## config.mk

```make
export PLATFORM = asap7
export DESIGN_NAME = traffic_phase_sequencer_flat
export DESIGN_NICKNAME = d
export VERILOG_FILES = /design/src/rtl/traffic_phase_sequencer_if.sv /design/src/rtl/traffic_phase_sequencer.sv /design/src/flat_wrapper.sv
export SDC_FILE = /design/constraint.sdc
export NUM_CORES = 1
export LEC_CHECK = 0
export BUFFER_PORTS_ARGS = -buffer_cell BUFx2_ASAP7_75t_R
export CORE_MARGIN = 0.5
export CORE_UTILIZATION = 60
export CORNER = WC
export CTS_BUF_LIST = BUFx4_ASAP7_75t_R
export CTS_CLUSTER_SIZE = 40
export DETAILED_ROUTE_END_ITERATION = 16
export GPL_ROUTABILITY_DRIVEN = 0
export PLACE_DENSITY_LB_ADDON = 0.3
export SLEW_MARGIN = 15
export SYNTH_ARGS = -nofsm -noshare
export SYNTH_HDL_FRONTEND = slang
export SYNTH_SLANG_ARGS = --single-unit
```

## constraint.sdc

```tcl
# times in ps, capacitances in fF
create_clock -name CLK -period 660 [get_ports CLK]
set_input_delay 99 -clock CLK [delete_from_list [all_inputs] [get_ports CLK]]
set_output_delay 99 -clock CLK [all_outputs]
set_load 1 [all_outputs]
```

## src/rtl/traffic_phase_sequencer_if.sv

```systemverilog
// Control and status bundle between a supervisory block and the traffic phase sequencer.
interface traffic_phase_sequencer_if #(
  parameter int NUM_PHASES = 4
);
  logic                    GO;
  logic [NUM_PHASES-1:0]   DEMAND;
  logic                    FLASH;
  logic [2*NUM_PHASES-1:0] LIGHTS;
  logic [2:0]              ACTIVE_PHASE;
  logic [2:0]              STATE;
  logic                    PHASE_DONE;

  modport master (
    output GO, DEMAND, FLASH,
    input  LIGHTS, ACTIVE_PHASE, STATE, PHASE_DONE
  );

  modport slave (
    input  GO, DEMAND, FLASH,
    output LIGHTS, ACTIVE_PHASE, STATE, PHASE_DONE
  );
endinterface

```

## src/rtl/traffic_phase_sequencer.sv

```systemverilog
// Demand-actuated junction controller: serves one signal group at a time, skips idle groups,
// extends green under demand, and supports a GO freeze plus a flashing maintenance mode.
module traffic_phase_sequencer #(
  parameter int NUM_PHASES = 4,
  parameter int CW         = 8,
  parameter int T_RY       = 2,
  parameter int T_GREEN    = 4,
  parameter int T_MAXGRN   = 8,
  parameter int T_YEL      = 2,
  parameter int T_ALLRED   = 1,
  parameter int T_FLASH    = 3
) (
  input  logic                       CLK,
  input  logic                       RST,
  traffic_phase_sequencer_if.slave   bus
);

  typedef enum logic [2:0] {
    ST_ALLRED   = 3'd0,
    ST_REDYEL   = 3'd1,
    ST_GREEN    = 3'd2,
    ST_YELLOW   = 3'd3,
    ST_FLASHING = 3'd4
  } state_e;

  localparam logic [1:0] LT_G  = 2'b00;
  localparam logic [1:0] LT_Y  = 2'b01;
  localparam logic [1:0] LT_R  = 2'b10;
  localparam logic [1:0] LT_RY = 2'b11;

  localparam int FW = (T_FLASH > 1) ? $clog2(T_FLASH) : 1;

  localparam logic [CW-1:0] RY_LAST      = CW'(T_RY - 1);
  localparam logic [CW-1:0] GRN_MIN_LAST = CW'(T_GREEN - 1);
  localparam logic [CW-1:0] GRN_MAX_LAST = CW'(T_MAXGRN - 1);
  localparam logic [CW-1:0] YEL_LAST     = CW'(T_YEL - 1);
  localparam logic [CW-1:0] ALLRED_LAST  = CW'(T_ALLRED - 1);
  localparam logic [FW-1:0] FLASH_LAST   = FW'(T_FLASH - 1);
  localparam logic [2:0]    LAST_PHASE   = 3'(NUM_PHASES - 1);

  state_e                  state_q, state_d;
  logic [CW-1:0]           cnt_q, cnt_d;
  logic [2:0]              phase_q, phase_d;
  logic                    flash_bit_q, flash_bit_d;
  logic [FW-1:0]           fcnt_q, fcnt_d;
  logic                    done_q, done_d;
  logic [2*NUM_PHASES-1:0] lights_q, lights_d;
  logic [2:0]              rr_phase;
  logic                    cur_demand;

  assign cur_demand = |(bus.DEMAND & (NUM_PHASES'(1) << phase_q));

  // Round-robin pick: walk from farthest to nearest so the nearest requester after
  // the current group wins; the current group itself (k = NUM_PHASES) is the fallback.
  always_comb begin
    rr_phase = phase_q;
    for (int k = NUM_PHASES; k >= 1; k--) begin
      if (|(bus.DEMAND & (NUM_PHASES'(1) << ((int'(phase_q) + k) % NUM_PHASES)))) begin
        rr_phase = 3'((int'(phase_q) + k) % NUM_PHASES);
      end
    end
  end

  // NOTE: every _d gets a default before the case so no path leaves it unassigned (no latch).
  always_comb begin
    state_d     = state_q;
    cnt_d       = cnt_q;
    phase_d     = phase_q;
    flash_bit_d = flash_bit_q;
    fcnt_d      = fcnt_q;
    done_d      = 1'b0;

    if (state_q == ST_FLASHING) begin
      if (!bus.FLASH) begin
        state_d     = ST_ALLRED;
        cnt_d       = '0;
        phase_d     = LAST_PHASE;
        flash_bit_d = 1'b0;
        fcnt_d      = '0;
      end else if (fcnt_q == FLASH_LAST) begin
        fcnt_d      = '0;
        flash_bit_d = ~flash_bit_q;
      end else begin
        fcnt_d = fcnt_q + 1'b1;
      end
    end else if (bus.GO) begin
      unique case (state_q)
        ST_ALLRED: begin
          if (cnt_q != ALLRED_LAST) begin
            cnt_d = cnt_q + 1'b1;
          end else if (bus.FLASH) begin
            state_d     = ST_FLASHING;
            cnt_d       = '0;
            fcnt_d      = '0;
            flash_bit_d = 1'b0;
          end else if (|bus.DEMAND) begin
            state_d = ST_REDYEL;
            cnt_d   = '0;
            phase_d = rr_phase;
          end
          // No demand: rest here with cnt parked on its last value.
        end
        ST_REDYEL: begin
          if (cnt_q == RY_LAST) begin
            state_d = ST_GREEN;
            cnt_d   = '0;
          end else begin
            cnt_d = cnt_q + 1'b1;
          end
        end
        ST_GREEN: begin
          if (cnt_q >= GRN_MIN_LAST &&
              (!cur_demand || bus.FLASH || cnt_q == GRN_MAX_LAST)) begin
            state_d = ST_YELLOW;
            cnt_d   = '0;
          end else begin
            cnt_d = cnt_q + 1'b1;
          end
        end
        ST_YELLOW: begin
          if (cnt_q == YEL_LAST) begin
            state_d = ST_ALLRED;
            cnt_d   = '0;
            done_d  = 1'b1;
          end else begin
            cnt_d = cnt_q + 1'b1;
          end
        end
        default: ;
      endcase
    end
  end

  // Lights are decoded from the next state so the registered copy moves with STATE.
  always_comb begin
    lights_d = {NUM_PHASES{LT_R}};
    for (int i = 0; i < NUM_PHASES; i++) begin
      if (state_d == ST_FLASHING) begin
        lights_d[2*i +: 2] = flash_bit_d ? LT_Y : LT_R;
      end else if (3'(i) == phase_d) begin
        case (state_d)
          ST_REDYEL: lights_d[2*i +: 2] = LT_RY;
          ST_GREEN:  lights_d[2*i +: 2] = LT_G;
          ST_YELLOW: lights_d[2*i +: 2] = LT_Y;
          default:   lights_d[2*i +: 2] = LT_R;
        endcase
      end
    end
  end

  // NOTE: sequential state uses non-blocking assignments; reset acts without waiting for CLK.
  always_ff @(posedge CLK or posedge RST) begin
    if (RST) begin
      state_q     <= ST_ALLRED;
      cnt_q       <= '0;
      phase_q     <= LAST_PHASE;
      flash_bit_q <= 1'b0;
      fcnt_q      <= '0;
      done_q      <= 1'b0;
      lights_q    <= {NUM_PHASES{LT_R}};
    end else begin
      state_q     <= state_d;
      cnt_q       <= cnt_d;
      phase_q     <= phase_d;
      flash_bit_q <= flash_bit_d;
      fcnt_q      <= fcnt_d;
      done_q      <= done_d;
      lights_q    <= lights_d;
    end
  end

  assign bus.LIGHTS       = lights_q;
  assign bus.STATE        = state_q;
  assign bus.ACTIVE_PHASE = phase_q;
  assign bus.PHASE_DONE   = done_q;

endmodule
```

## src/flat_wrapper.sv

```systemverilog
// flat-port wrapper written by rule: the top's interface ports become plain ports
module traffic_phase_sequencer_flat 
#(
  parameter int NUM_PHASES = 4,
  parameter int CW         = 8,
  parameter int T_RY       = 2,
  parameter int T_GREEN    = 4,
  parameter int T_MAXGRN   = 8,
  parameter int T_YEL      = 2,
  parameter int T_ALLRED   = 1,
  parameter int T_FLASH    = 3
)
  (CLK, RST, bus_GO, bus_DEMAND, bus_FLASH, bus_LIGHTS, bus_ACTIVE_PHASE, bus_STATE, bus_PHASE_DONE);
  traffic_phase_sequencer_if #(.NUM_PHASES(NUM_PHASES)) bus_i ();
  input  logic CLK;
  input  logic RST;
  input wire logic [$bits(bus_i.GO)-1:0] bus_GO;
  input wire logic [$bits(bus_i.DEMAND)-1:0] bus_DEMAND;
  input wire logic [$bits(bus_i.FLASH)-1:0] bus_FLASH;
  output wire logic [$bits(bus_i.LIGHTS)-1:0] bus_LIGHTS;
  output wire logic [$bits(bus_i.ACTIVE_PHASE)-1:0] bus_ACTIVE_PHASE;
  output wire logic [$bits(bus_i.STATE)-1:0] bus_STATE;
  output wire logic [$bits(bus_i.PHASE_DONE)-1:0] bus_PHASE_DONE;
  assign bus_i.GO = bus_GO;
  assign bus_i.DEMAND = bus_DEMAND;
  assign bus_i.FLASH = bus_FLASH;
  assign bus_LIGHTS = bus_i.LIGHTS;
  assign bus_ACTIVE_PHASE = bus_i.ACTIVE_PHASE;
  assign bus_STATE = bus_i.STATE;
  assign bus_PHASE_DONE = bus_i.PHASE_DONE;
  traffic_phase_sequencer #(.NUM_PHASES(NUM_PHASES), .CW(CW), .T_RY(T_RY), .T_GREEN(T_GREEN), .T_MAXGRN(T_MAXGRN), .T_YEL(T_YEL), .T_ALLRED(T_ALLRED), .T_FLASH(T_FLASH)) u_core (.CLK(CLK), .RST(RST), .bus(bus_i));
endmodule
```

==> results.sh, run 1 <==
export IMPL_dr_total_vias=1856
export IMPL_synthAdderAreaFrac=0
export IMPL_pwr_density_cell_nw_per_um2=2790
export IMPL_sequence_of_cells_on_the_critical_path="NAND2x1 > OR3x1 > AO21x1 > OR2x2 > OR3x1 > XOR2x2 > AND3x1"
export IMPL_cts_resized_gates=0
export IMPL_post_synth_cell_area_avg_um2=0.131
export IMPL_worst_path_largest_cell_delay_ps=129
export IMPL_worst_r2r_dst="u_core.cnt_q[5]$_DFFE_PP0P_"
export IMPL_routed_via_density=6.56
export IMPL_drt_drc_violations_left=0
export IMPL_synthesis_instances=191
export IMPL_antenna_diode_count=0
export IMPL_cp_slowest_cell="DFFASRHQNx1_ASAP7_75t_R"
export IMPL_area_enclosed_by_the_die_boundary_um2=55.7
export IMPL_mostFrequentLayoutCells="32 x INVx1_ASAP7_75t_R, 26 x DFFASRHQNx1_ASAP7_75t_R, 26 x TIEHIx1_ASAP7_75t_R"
export IMPL_initial_core_utilization=0.629
export IMPL_fin_tns_setup_ps=0
export IMPL_outcome="complete, no violations"
export IMPL_synthesis_yosys_warnings=1
export IMPL_dpl_worst_slack_ps=116
export IMPL_die_width_um=7.47
export IMPL_arrival_ps=601
export IMPL_hpwl_um=336
export IMPL_power_leakage_nw=309
export IMPL_remaining_max_slew_budget_at_the_tightest_pin=0.526
export IMPL_xor_xnor_portion_of_the_synthesized_cell_area=0.0256
export IMPL_synth_compound_area_share=0.183
export IMPL_areaGrowthSynthToFinish_pct=15.4
export IMPL_max_slew_worst_pin_slew_ps=152
export IMPL_clk_pin_slew_ps=42
export IMPL_grt_pass1_vias=1696
export IMPL_grt_pass1_wl_um=727
export IMPL_finalHoldViolations=0
export IMPL_asr_flop_ratio_synth=1.00
export IMPL_synth_comb_area_leader="simple AND/OR/NAND/NOR gates"
export IMPL_cts_setup_buffers=0
export IMPL_post_route_min_period_ps=546
export IMPL_timing_max_cap_violations=0
export IMPL_ys_types=38
export IMPL_drt_pre_antenna_iters=2
export IMPL_synth_simple_gate_area_share=0.310
export IMPL_final_max_slew_violation_count=0
export IMPL_number_of_failing_setup_endpoints_in_the_final_timing_report=0
export IMPL_synth_seq_area_share=0.393
export IMPL_std_cell_core_area_um2=39.9
export IMPL_layout_nets=246
export IMPL_wl_per_cell_um=1.51
export IMPL_worstSetupPathType="reg2reg"
export IMPL_multi_input_comb_area_um2=13.0
export IMPL_clkLatencyLatePin_ps=78
export IMPL_clock_tree_htree_level_count=1
export IMPL_worstSetupEndpointType="flip-flop"
export IMPL_ys_dominant_reg_cell="DFFASRHQNx1_ASAP7_75t_R"
export IMPL_fin_worst_hold_slack_ps=45.8
export IMPL_most_frequent_standard_cell_in_the_layout_excluding_fill_and_tap_cells="INVx1_ASAP7_75t_R"
export IMPL_cts_hold_repair_buffers=0
export IMPL_reg2reg_from="u_core.bus.STATE[0]$_DFF_PP0_"
export IMPL_fin_cells=283
export IMPL_post_detailed_route_count_of_antenna_violating_nets=0
export IMPL_num_rows=23
export IMPL_holdCritPathClass="in2async"
export IMPL_final_min_period_over_clock_period=0.827
export IMPL_syn_area_um2=25.1
export IMPL_grt_overflow_total=0
export IMPL_timing_reg2reg_worst_path_depth=7
export IMPL_critPathMostFrequentCell="OR3x1_ASAP7_75t_R"
export IMPL_clock_skew_ps=4.79
export IMPL_timing_final_ws_setup_ps=114
export IMPL_gr_usage_all_layers=0.0987
export IMPL_cp_data_required_time_ps=715
export IMPL_rrSetupSlack_ps=114
export IMPL_final_seq_area_um2=9.86
export IMPL_clock_root_buffer="BUFx4_ASAP7_75t_R"
export IMPL_cts_tree="built"
export IMPL_die_height_um=7.47
export IMPL_dpl_cell_count=279
export IMPL_clockBufferDepth=2
export IMPL_fin_util=0.726
export IMPL_drtIter0Drc=35
export IMPL_number_of_i_o_pins=23
export IMPL_drive_gt1_frac=0.283
export IMPL_numCtsBuffers=3
export IMPL_total_wirelength_um=427
export IMPL_grt_setup_unrepaired="false"
export IMPL_clock_sinks=26
export IMPL_path_max_fanout=9
export IMPL_synth_seq_cells=26
export IMPL_maxClockFrequency_mhz=1830
export IMPL_ir_worst_vdd_v=0.00125
export IMPL_worst_setup_path_start_kind="flip-flop"
export IMPL_placement_io_buffers=22
export IMPL_largest_net_degree_at_the_start_of_global_routing=19
export IMPL_final_fill_count=237
[worst max-delay path by stage]
| stage | startpoint | slack, ps | endpoint | cells past startpoint |
|---|---|---|---|---|
| 2_1_floorplan | u_core.cnt_q[3]$_DFFE_PP0P_ | 142 | u_core.bus.LIGHTS[6]$_DFF_PP0_ | 8 |
| 3_5_place_dp | u_core.bus.STATE[0]$_DFF_PP0_ | 116 | u_core.cnt_q[5]$_DFFE_PP0P_ | 7 |
| 3_3_place_gp | u_core.cnt_q[3]$_DFFE_PP0P_ | 131 | u_core.bus.LIGHTS[6]$_DFF_PP0_ | 8 |
| 4_1_cts | u_core.bus.STATE[0]$_DFF_PP0_ | 117 | u_core.cnt_q[5]$_DFFE_PP0P_ | 7 |
| 6_report | u_core.bus.STATE[0]$_DFF_PP0_ | 114 | u_core.cnt_q[5]$_DFFE_PP0P_ | 7 |
| 5_1_grt | u_core.bus.STATE[0]$_DFF_PP0_ | 99 | u_core.cnt_q[5]$_DFFE_PP0P_ | 7 |
[through the flow]
stage	cell area (um2)	power (mW)
detailed placement	28.6	0.0634
global placement	28.6	0.0631
finish	29.0	0.0809
floorplan	26.2	0.0614
CTS	29.0	0.0808
global route	29.0	0.0833
[sequential cells by signal, summed over array words and instances, names as in the netlist]
| register | flops |
|---|---|
| u_core.cnt_q | 8 |
| u_core.bus.LIGHTS | 8 |
| u_core.bus.STATE | 3 |
| u_core.bus.ACTIVE_PHASE | 3 |
| u_core.flash_bit_q | 1 |
| u_core.bus.PHASE_DONE | 1 |
| u_core.fcnt_q | 2 |
[power breakdown]
part	internal, mW	total [mW]	switching (mW)
combinational	0.0107	0.0195	0.00858
sequential	0.0358	0.0433	0.00743
clock	0.00698	0.0180	0.0111
total	0.0535	0.0809	0.0271
[metal layers]
metal,global-route usage,wire (um),share of wire
M4,0.0236,50,0.12
M2,0.221,149,0.35
M7,0,0,0
M3,0.217,222,0.52
M6,0,0,0
M5,0.0163,4,0.0094
[Yosys cell counts (2+ instances only)]
cell type	number	area share
INVx1_ASAP7_75t_R	32	0.056
DFFASRHQNx1_ASAP7_75t_R	26	0.39
AND3x1_ASAP7_75t_R	15	0.052
AND2x2_ASAP7_75t_R	14	0.049
AO21x1_ASAP7_75t_R	12	0.042
OR3x1_ASAP7_75t_R	12	0.042
NAND2x1_ASAP7_75t_R	8	0.028
AND4x1_ASAP7_75t_R	7	0.028
OA21x2_ASAP7_75t_R	7	0.028
OAI21x1_ASAP7_75t_R	7	0.033
NOR2x1_ASAP7_75t_R	6	0.021
AOI21x1_ASAP7_75t_R	5	0.023
AND5x1_ASAP7_75t_R	3	0.014
OR2x2_ASAP7_75t_R	3	0.010
OR5x1_ASAP7_75t_R	3	0.014
XOR2x2_ASAP7_75t_R	3	0.019
AND4x2_ASAP7_75t_R	2	0.0093
AO21x2_ASAP7_75t_R	2	0.0081
AO32x1_ASAP7_75t_R	2	0.0093
BUFx4f_ASAP7_75t_R	2	0.0093
BUFx5_ASAP7_75t_R	2	0.0093
OR4x1_ASAP7_75t_R	2	0.0081
[layout make-up]
type | instances | share of cell area
Clock inverter | 1 | 0.00252
Timing Repair Buffer | 23 | 0.0579
Tap cell | 46 | 0.0463
Tie cell | 26 | 0.0393
Inverter | 34 | 0.0539
Multi-Input combinational cell | 124 | 0.449
Sequential cell | 26 | 0.340
Clock buffer | 3 | 0.0106
[cells by family after synthesis]
kind of cell,count (synthesis)
other,1
flip-flops,26
AND/OR/NAND/NOR,79
XOR/XNOR,4
AO/OA/AOI/OAI,41
buffers and inverters,40
[worst max-delay path, delay by kind of cell (launching register included)]
family / cells / cell delay [ps]
xor gates and xnor gates: 1 / 52
and+or+nand+nor: 5 / 275
DFF: 1 / 129
AOI/OAI and AO/OA: 1 / 65
(Power assumes the default switching activity.)
==> inputs of run 2 (changes only) <==
Settings changed: ABC_AREA set to 1, CORE_UTILIZATION 60 to 56.
Clock period 660 ps to 450 ps, I/O delays scaled along.
==> run 2 against run 1 <==
Effect of this change:
- setup slack got worse by 110 ps
- first-iteration DRC count rose by 11%
- clock skew rose by 0.34 ps
- non-clock buffer count rose by 35
- combinational power rose to 14 times the previous value
- critical endpoint unchanged
- count of clock-buffer cells in the layout did not move
==> results.sh, run 2 <==
export IMPL_maxClockFrequency_mhz=2260
export IMPL_outcome="complete, no violations"
export IMPL_drtIter0Drc=39
export IMPL_power_leakage_nw=425
export IMPL_synth_top_cells_by_count="41 x INVx1_ASAP7_75t_R, 30 x NAND2x1_ASAP7_75t_R, 28 x NOR2x1_ASAP7_75t_R"
export IMPL_die_height_um=8.79
export IMPL_arrival_ps=493
export IMPL_std_cell_core_area_um2=58.4
export IMPL_path_max_fanout=6
export IMPL_areaGrowthSynthToFinish_pct=18.0
export IMPL_combPwrFrac=0.724
export IMPL_clockBufferDepth=2
export IMPL_power_net_switching_mw=0.192
export IMPL_numCtsBuffers=3
export IMPL_yosysTopAreaCell="DFFASRHQNx1_ASAP7_75t_R"
export IMPL_clock_tree_htree_level_count=1
export IMPL_largest_net_degree_at_the_start_of_global_routing=27
export IMPL_drive_gt1_frac=0.350
export IMPL_clock_power_share=0.074
export IMPL_placement_io_buffers=22
export IMPL_ys_dominant_reg_cell="DFFASRHQNx1_ASAP7_75t_R"
export IMPL_netlist_area_leader_share=0.290
export IMPL_total_wirelength_um=544
export IMPL_total_power_mw=0.371
export IMPL_mostFrequentLayoutCells="52 x BUFx2_ASAP7_75t_R, 39 x INVx1_ASAP7_75t_R, 28 x NOR2x1_ASAP7_75t_R, 28 x NAND2x1_ASAP7_75t_R"
export IMPL_clkLatencyLatePin_ps=80
export IMPL_timing_max_cap_violations=0
export IMPL_worstSetupPathType="reg2reg"
export IMPL_synthesis_instances=262
export IMPL_dr_total_vias=2292
export IMPL_post_detailed_route_count_of_antenna_violating_nets=0
export IMPL_multi_input_comb_area_um2=20.2
export IMPL_rrSetupSlack_ps=8
export IMPL_fin_cells=396
export IMPL_clock_sinks=26
export IMPL_final_min_period_over_clock_period=0.982
export IMPL_area_enclosed_by_the_die_boundary_um2=77.3
export IMPL_asr_flop_ratio_synth=1.00
export IMPL_max_slew_worst_pin_slew_ps=186
export IMPL_worst_setup_path_start_kind="flip-flop"
export IMPL_antenna_diode_count=0
export IMPL_syn_area_um2=34.0
export IMPL_layout_nets=349
export IMPL_cts_tree="built"
export IMPL_holdCritPathClass="in2async"
export IMPL_routed_via_density=5.79
export IMPL_drt_pre_antenna_iters=2
export IMPL_final_seq_area_um2=9.86
export IMPL_synth_seq_area_share=0.290
export IMPL_grt_pass1_wl_um=919
export IMPL_final_fill_count=335
export IMPL_yosysMostFrequentCell="INVx1_ASAP7_75t_R"
export IMPL_pwr_density_cell_nw_per_um2=9240
export IMPL_fin_util=0.687
export IMPL_synth_seq_cells=26
export IMPL_number_of_i_o_pins=23
export IMPL_drt_drc_violations_left=0
export IMPL_grt_setup_unrepaired="true"
export IMPL_die_width_um=8.79
export IMPL_initial_core_utilization=0.582
export IMPL_cp_data_required_time_ps=501
export IMPL_post_synth_main_area_contributors="DFFASRHQNx1_ASAP7_75t_R 29%, NAND2x1_ASAP7_75t_R 7.7%, AOI21x1_ASAP7_75t_R 7.2%"
export IMPL_swShare=0.519
export IMPL_synthesis_yosys_warnings=1
export IMPL_dpl_cell_count=383
export IMPL_number_of_failing_setup_endpoints_in_the_final_timing_report=0
export IMPL_clock_root_buffer="BUFx4_ASAP7_75t_R"
export IMPL_post_route_min_period_ps=442
export IMPL_clk_pin_slew_ps=44
export IMPL_most_frequent_standard_cell_in_the_layout_excluding_fill_and_tap_cells="BUFx2_ASAP7_75t_R"
export IMPL_remaining_max_slew_budget_at_the_tightest_pin=0.419
export IMPL_hpwl_um=460
export IMPL_finalHoldViolations=0
export IMPL_final_max_slew_violation_count=0
export IMPL_power_share_sequential=0.203
export IMPL_gr_usage_all_layers=0.0934
export IMPL_worstSetupEndpointType="flip-flop"
export IMPL_fin_tns_setup_ps=0
export IMPL_wl_per_cell_um=1.37
export IMPL_ir_worst_vdd_v=0.00223
export IMPL_post_synth_cell_area_avg_um2=0.130
export IMPL_ys_types=32
export IMPL_clock_skew_ps=5.13
export IMPL_grt_overflow_total=0
export IMPL_num_rows=28
export IMPL_grt_pass1_vias=2138
export IMPL_p_int_mw=0.178
==> run 2: cell types whose count changed in the layout (fill, tap and decap cells not counted), sizes merged, moves of 8 or more <==
cell / delta
AOI21: +16
INV: +15
NAND3: +8
AND4: -9
BUF: +35
OR3: -9
NAND2: +34
OAI21: +12
AO21: -10
AND3: -9
NOR2: +30
==> run 2: per-layer routing <==
layer / up-vias / part of all wire / GRT usage / wire length, um
M7: - / 0 / 0 / 0
M4: 11 / 0.053 / 0.0140 / 29
M3: 85 / 0.52 / 0.195 / 281
M5: 0 / 0.020 / 0.0258 / 11
M6: 0 / 0 / 0 / 0
M2: 1251 / 0.41 / 0.217 / 221
M1: 945 / - / - / -
==> run 2: metrics by stage <==
step,hold WS (ps),instance area (um2),setup slack (ps)
2_1_floorplan,88.8,35.1,-5.17
3_3_place_gp,107,38.9,9.54
3_5_place_dp,109,38.9,3.28
4_1_cts,28.0,39.3,3.23
5_1_grt,31.0,40.1,-7.50
6_report,24.5,40.1,7.91
==> run 2: final timing paths <==
path / from / endpoint / cells after the start
min reg2reg: u_core.fcnt_q[1]$_DFFE_PP0P_ / u_core.fcnt_q[1]$_DFFE_PP0P_ / 2
max: u_core.bus.STATE[0]$_DFF_PP0_ / u_core.cnt_q[5]$_DFFE_PP0P_ / 8
max reg2reg: u_core.bus.STATE[0]$_DFF_PP0_ / u_core.cnt_q[5]$_DFFE_PP0P_ / 8
min in group CLK: bus_FLASH / u_core.bus.STATE[2]$_DFF_PP0_ / 3
max in group asynchronous: RST / u_core.bus.LIGHTS[5]$_DFF_PP1_ / 2
min: RST / u_core.flash_bit_q$_DFF_PP0_ / 2
==> run 2: kinds of logic after synthesis <==
kind of cell           count (synthesis)  synth area share
AND/OR/NAND/NOR                      120             0.389
flip-flops                            26             0.290
XOR/XNOR                               4            0.0189
other                                  1           0.00129
buffers and inverters                 58             0.118
AO/OA/AOI/OAI                         53             0.182
==> run 2: final cells by class <==
| cell class | instances | share of cell area |
|---|---|---|
| Clock inverter | 1 | 0.00182 |
| Tie cell | 26 | 0.0284 |
| Timing Repair Buffer | 58 | 0.111 |
| Inverter | 49 | 0.0614 |
| Sequential cell | 26 | 0.246 |
| Multi-Input combinational cell | 177 | 0.504 |
| Tap cell | 56 | 0.0407 |
| Clock buffer | 3 | 0.00763 |
==> run 2: worst max-delay path: stages, from the launching register on <==
cell                     delay, ps
DFFASRHQNx1_ASAP7_75t_R        123
AND2x2_ASAP7_75t_R              58
NAND2x2_ASAP7_75t_R             25
NOR2x2_ASAP7_75t_R              26
NOR2x1_ASAP7_75t_R              29
AOI21x1_ASAP7_75t_R             39
NAND3x1_ASAP7_75t_R             44
XOR2x2_ASAP7_75t_R              50
AOI21x1_ASAP7_75t_R             18
==> run 2: power by group through the flow <==
stage	clock, mW	combinational [mW]	sequential (mW)
6_report	0.0274	0.268	0.0751
5_1_grt	0.0296	0.281	0.0758
4_1_cts	0.0278	0.262	0.0756
3_5_place_dp	0	0.259	0.0777
3_3_place_gp	0	0.256	0.0772
2_1_floorplan	0	0.223	0.0799
==> run 2: repair_timing <==
item | in CTS | in global routing
hold endpoints to repair | 0 | 0
gates resized for setup | 0 | 8
pin swaps | 1 | 5
hold buffers | 0 | 0
setup buffers | 1 | 8
endpoints found under the setup margin | 1 | 14
==> inputs of run 3 (changes only) <==
Settings changed: ABC_CLOCK_PERIOD_IN_PS set to 450, SETUP_SLACK_MARGIN set to 30.0.
==> run 3 against run 2 <==
Effect of this change:
- register-to-register slack got worse by 6 ps
- clock skew increased by 0.21 ps
- routed wire length shrank 2.0%
- core utilization grew 1.7 points
- non-clock buffer count grew 6
- first-iteration DRC count fell by 26%
- setup slack worse by 6.4 ps
- highest routed layer unchanged
==> results.sh, run 3 (synthesis results as in run 2) <==
export IMPL_total_wirelength_um=533
export IMPL_fin_tns_setup_ps=0
export IMPL_std_cell_core_area_um2=58.4
export IMPL_largest_net_degree_at_the_start_of_global_routing=27
export IMPL_num_rows=28
export IMPL_path_max_fanout=5
export IMPL_cp_data_required_time_ps=505
export IMPL_max_slew_worst_pin_slew_ps=188
export IMPL_dpl_worst_slack_ps=-10.6
export IMPL_cts_tree="built"
export IMPL_ir_worst_vdd_v=0.00244
export IMPL_holdCritPathClass="in2async"
export IMPL_antenna_diode_count=0
export IMPL_clock_root_buffer="BUFx4_ASAP7_75t_R"
export IMPL_drive_gt1_frac=0.373
export IMPL_fin_cells=402
export IMPL_clk_pin_slew_ps=44
export IMPL_crit_buf_inv=3
export IMPL_number_of_failing_setup_endpoints_in_the_final_timing_report=0
export IMPL_critPathMostFrequentCell="NOR2x1_ASAP7_75t_R"
export IMPL_grt_pass1_wl_um=917
export IMPL_layout_nets=355
export IMPL_number_of_i_o_pins=23
export IMPL_dpl_cell_count=383
export IMPL_finalHoldViolations=0
export IMPL_die_height_um=8.79
export IMPL_numCtsBuffers=3
export IMPL_areaGrowthSynthToFinish_pct=21.0
export IMPL_wl_per_cell_um=1.33
export IMPL_rrSetupSlack_ps=2
export IMPL_final_max_slew_violation_count=0
export IMPL_grt_pass1_vias=2119
export IMPL_worstSetupPathType="reg2reg"
export IMPL_drt_m2_wl_um=208
export IMPL_routed_via_density=5.69
export IMPL_grt_setup_unrepaired="true"
export IMPL_cp_slowest_cell="DFFASRHQNx1_ASAP7_75t_R"
export IMPL_mostFrequentLayoutCells="52 x BUFx2_ASAP7_75t_R, 39 x INVx1_ASAP7_75t_R, 27 x NOR2x1_ASAP7_75t_R"
export IMPL_reg2reg_from="u_core.bus.ACTIVE_PHASE[0]$_DFF_PP1_"
export IMPL_worst_setup_path_start_kind="flip-flop"
export IMPL_outcome="complete, no violations"
export IMPL_clock_skew_ps=5.34
export IMPL_worst_path_largest_cell_delay_ps=107
export IMPL_dr_total_vias=2289
export IMPL_clkLatencyLatePin_ps=79
export IMPL_gr_usage_all_layers=0.0923
export IMPL_dr_wl_m4_um=30
export IMPL_power_leakage_nw=443
export IMPL_drt_drc_violations_left=0
export IMPL_total_power_mw=0.389
export IMPL_cts_hold_repair_buffers=0
export IMPL_pwr_density_cell_nw_per_um2=9450
export IMPL_clock_sinks=26
export IMPL_hpwl_um=432
export IMPL_maxClockFrequency_mhz=2230
export IMPL_timing_final_ws_setup_ps=1.53
export IMPL_placement_io_buffers=22
export IMPL_timing_reg2reg_worst_path_depth=11
export IMPL_most_frequent_standard_cell_in_the_layout_excluding_fill_and_tap_cells="BUFx2_ASAP7_75t_R"
export IMPL_worst_path_dominant_cell_family="simple AND/OR/NAND/NOR gates"
export IMPL_post_detailed_route_count_of_antenna_violating_nets=0
export IMPL_worst_r2r_dst="u_core.bus.LIGHTS[1]$_DFF_PP1_"
export IMPL_final_min_period_over_clock_period=0.997
export IMPL_fin_util=0.704
export IMPL_drt_pre_antenna_iters=4
export IMPL_post_route_min_period_ps=448
export IMPL_remaining_max_slew_budget_at_the_tightest_pin=0.413
export IMPL_routed_wl_m3_um=283
export IMPL_clock_tree_htree_level_count=1
export IMPL_sequence_of_cells_on_the_critical_path="BUFx6f > BUFx3 > NAND3x1 > NAND2x1 > NOR2x1 > NAND3x2 > INVx2 > OAI21x1 > NAND2x2 > NOR2x1 > AOI21x1"
export IMPL_clockBufferDepth=2
export IMPL_arrival_ps=504
export IMPL_initial_core_utilization=0.582
export IMPL_timing_max_cap_violations=0
export IMPL_levels_on_crit_path=11
export IMPL_drtIter0Drc=29
export IMPL_area_enclosed_by_the_die_boundary_um2=77.3
export IMPL_die_width_um=8.79
export IMPL_worstSetupEndpointType="flip-flop"
export IMPL_grt_overflow_total=0
export IMPL_final_fill_count=305
==> run 3: cell types whose count changed in the layout (fill, tap and decap cells not counted), sizes merged <==
cell | before | now
BUF | 61 | 67
==> run 3: area by class of cell <==
class	instances	area (um2)	share of cell area
clock buffer	3	0.306	0.00745
sequential	26	9.86	0.240
tie	26	1.14	0.0277
timing repair buffer	64	5.13	0.125
tap	56	1.63	0.0397
clock inverter	1	0.0729	0.00177
multi-input combinational	177	20.5	0.499
inverter	49	2.46	0.0599
==> run 3: how the worst max path moves through the flow <==
stage / slack, ps / to / from
detailed placement: -11 / u_core.bus.LIGHTS[1]$_DFF_PP1_ / u_core.bus.ACTIVE_PHASE[0]$_DFF_PP1_
CTS: -2 / u_core.bus.LIGHTS[1]$_DFF_PP1_ / u_core.bus.ACTIVE_PHASE[0]$_DFF_PP1_
floorplan: -3 / u_core.bus.LIGHTS[1]$_DFF_PP1_ / u_core.cnt_q[0]$_DFFE_PP0P_
global route: -19 / u_core.bus.LIGHTS[1]$_DFF_PP1_ / u_core.bus.ACTIVE_PHASE[0]$_DFF_PP1_
finish: 2 / u_core.bus.LIGHTS[1]$_DFF_PP1_ / u_core.bus.ACTIVE_PHASE[0]$_DFF_PP1_
global placement: -2 / u_core.bus.LIGHTS[7]$_DFF_PP1_ / u_core.bus.ACTIVE_PHASE[0]$_DFF_PP1_
==> run 3: per-layer routing <==
| layer | track usage | up-vias | part of all wire |
|---|---|---|---|
| M7 | 0 | - | 0 |
| M6 | 0 | 0 | 0 |
| M5 | 0.0241 | 0 | 0.019 |
| M4 | 0.0118 | 14 | 0.056 |
| M3 | 0.195 | 78 | 0.53 |
| M2 | 0.215 | 1241 | 0.39 |
| M1 | - | 956 | - |
==> run 3: report_power, final <==
part           internal (mW)  total [mW]  switching, mW
registers             0.0643      0.0755         0.0111
clock network         0.0102      0.0268         0.0166
logic                  0.117       0.286          0.169
==> run 3: stage by stage <==
stage / instance area [um2] / hold slack, ps
2_1_floorplan: 35.3 / 88.8
3_3_place_gp: 39.2 / 106
3_5_place_dp: 39.2 / 107
4_1_cts: 40.7 / 27.6
5_1_grt: 41.1 / 27.6
6_report: 41.1 / 25.4
==> run 3: what timing repair did <==
| action | in CTS | in global routing |
|---|---|---|
| setup buffers | 10 | 4 |
| endpoints found under the setup margin | 17 | 18 |
| cloned | 1 | 0 |
| resized for setup | 12 | 2 |
| pin swaps | 15 | 8 |
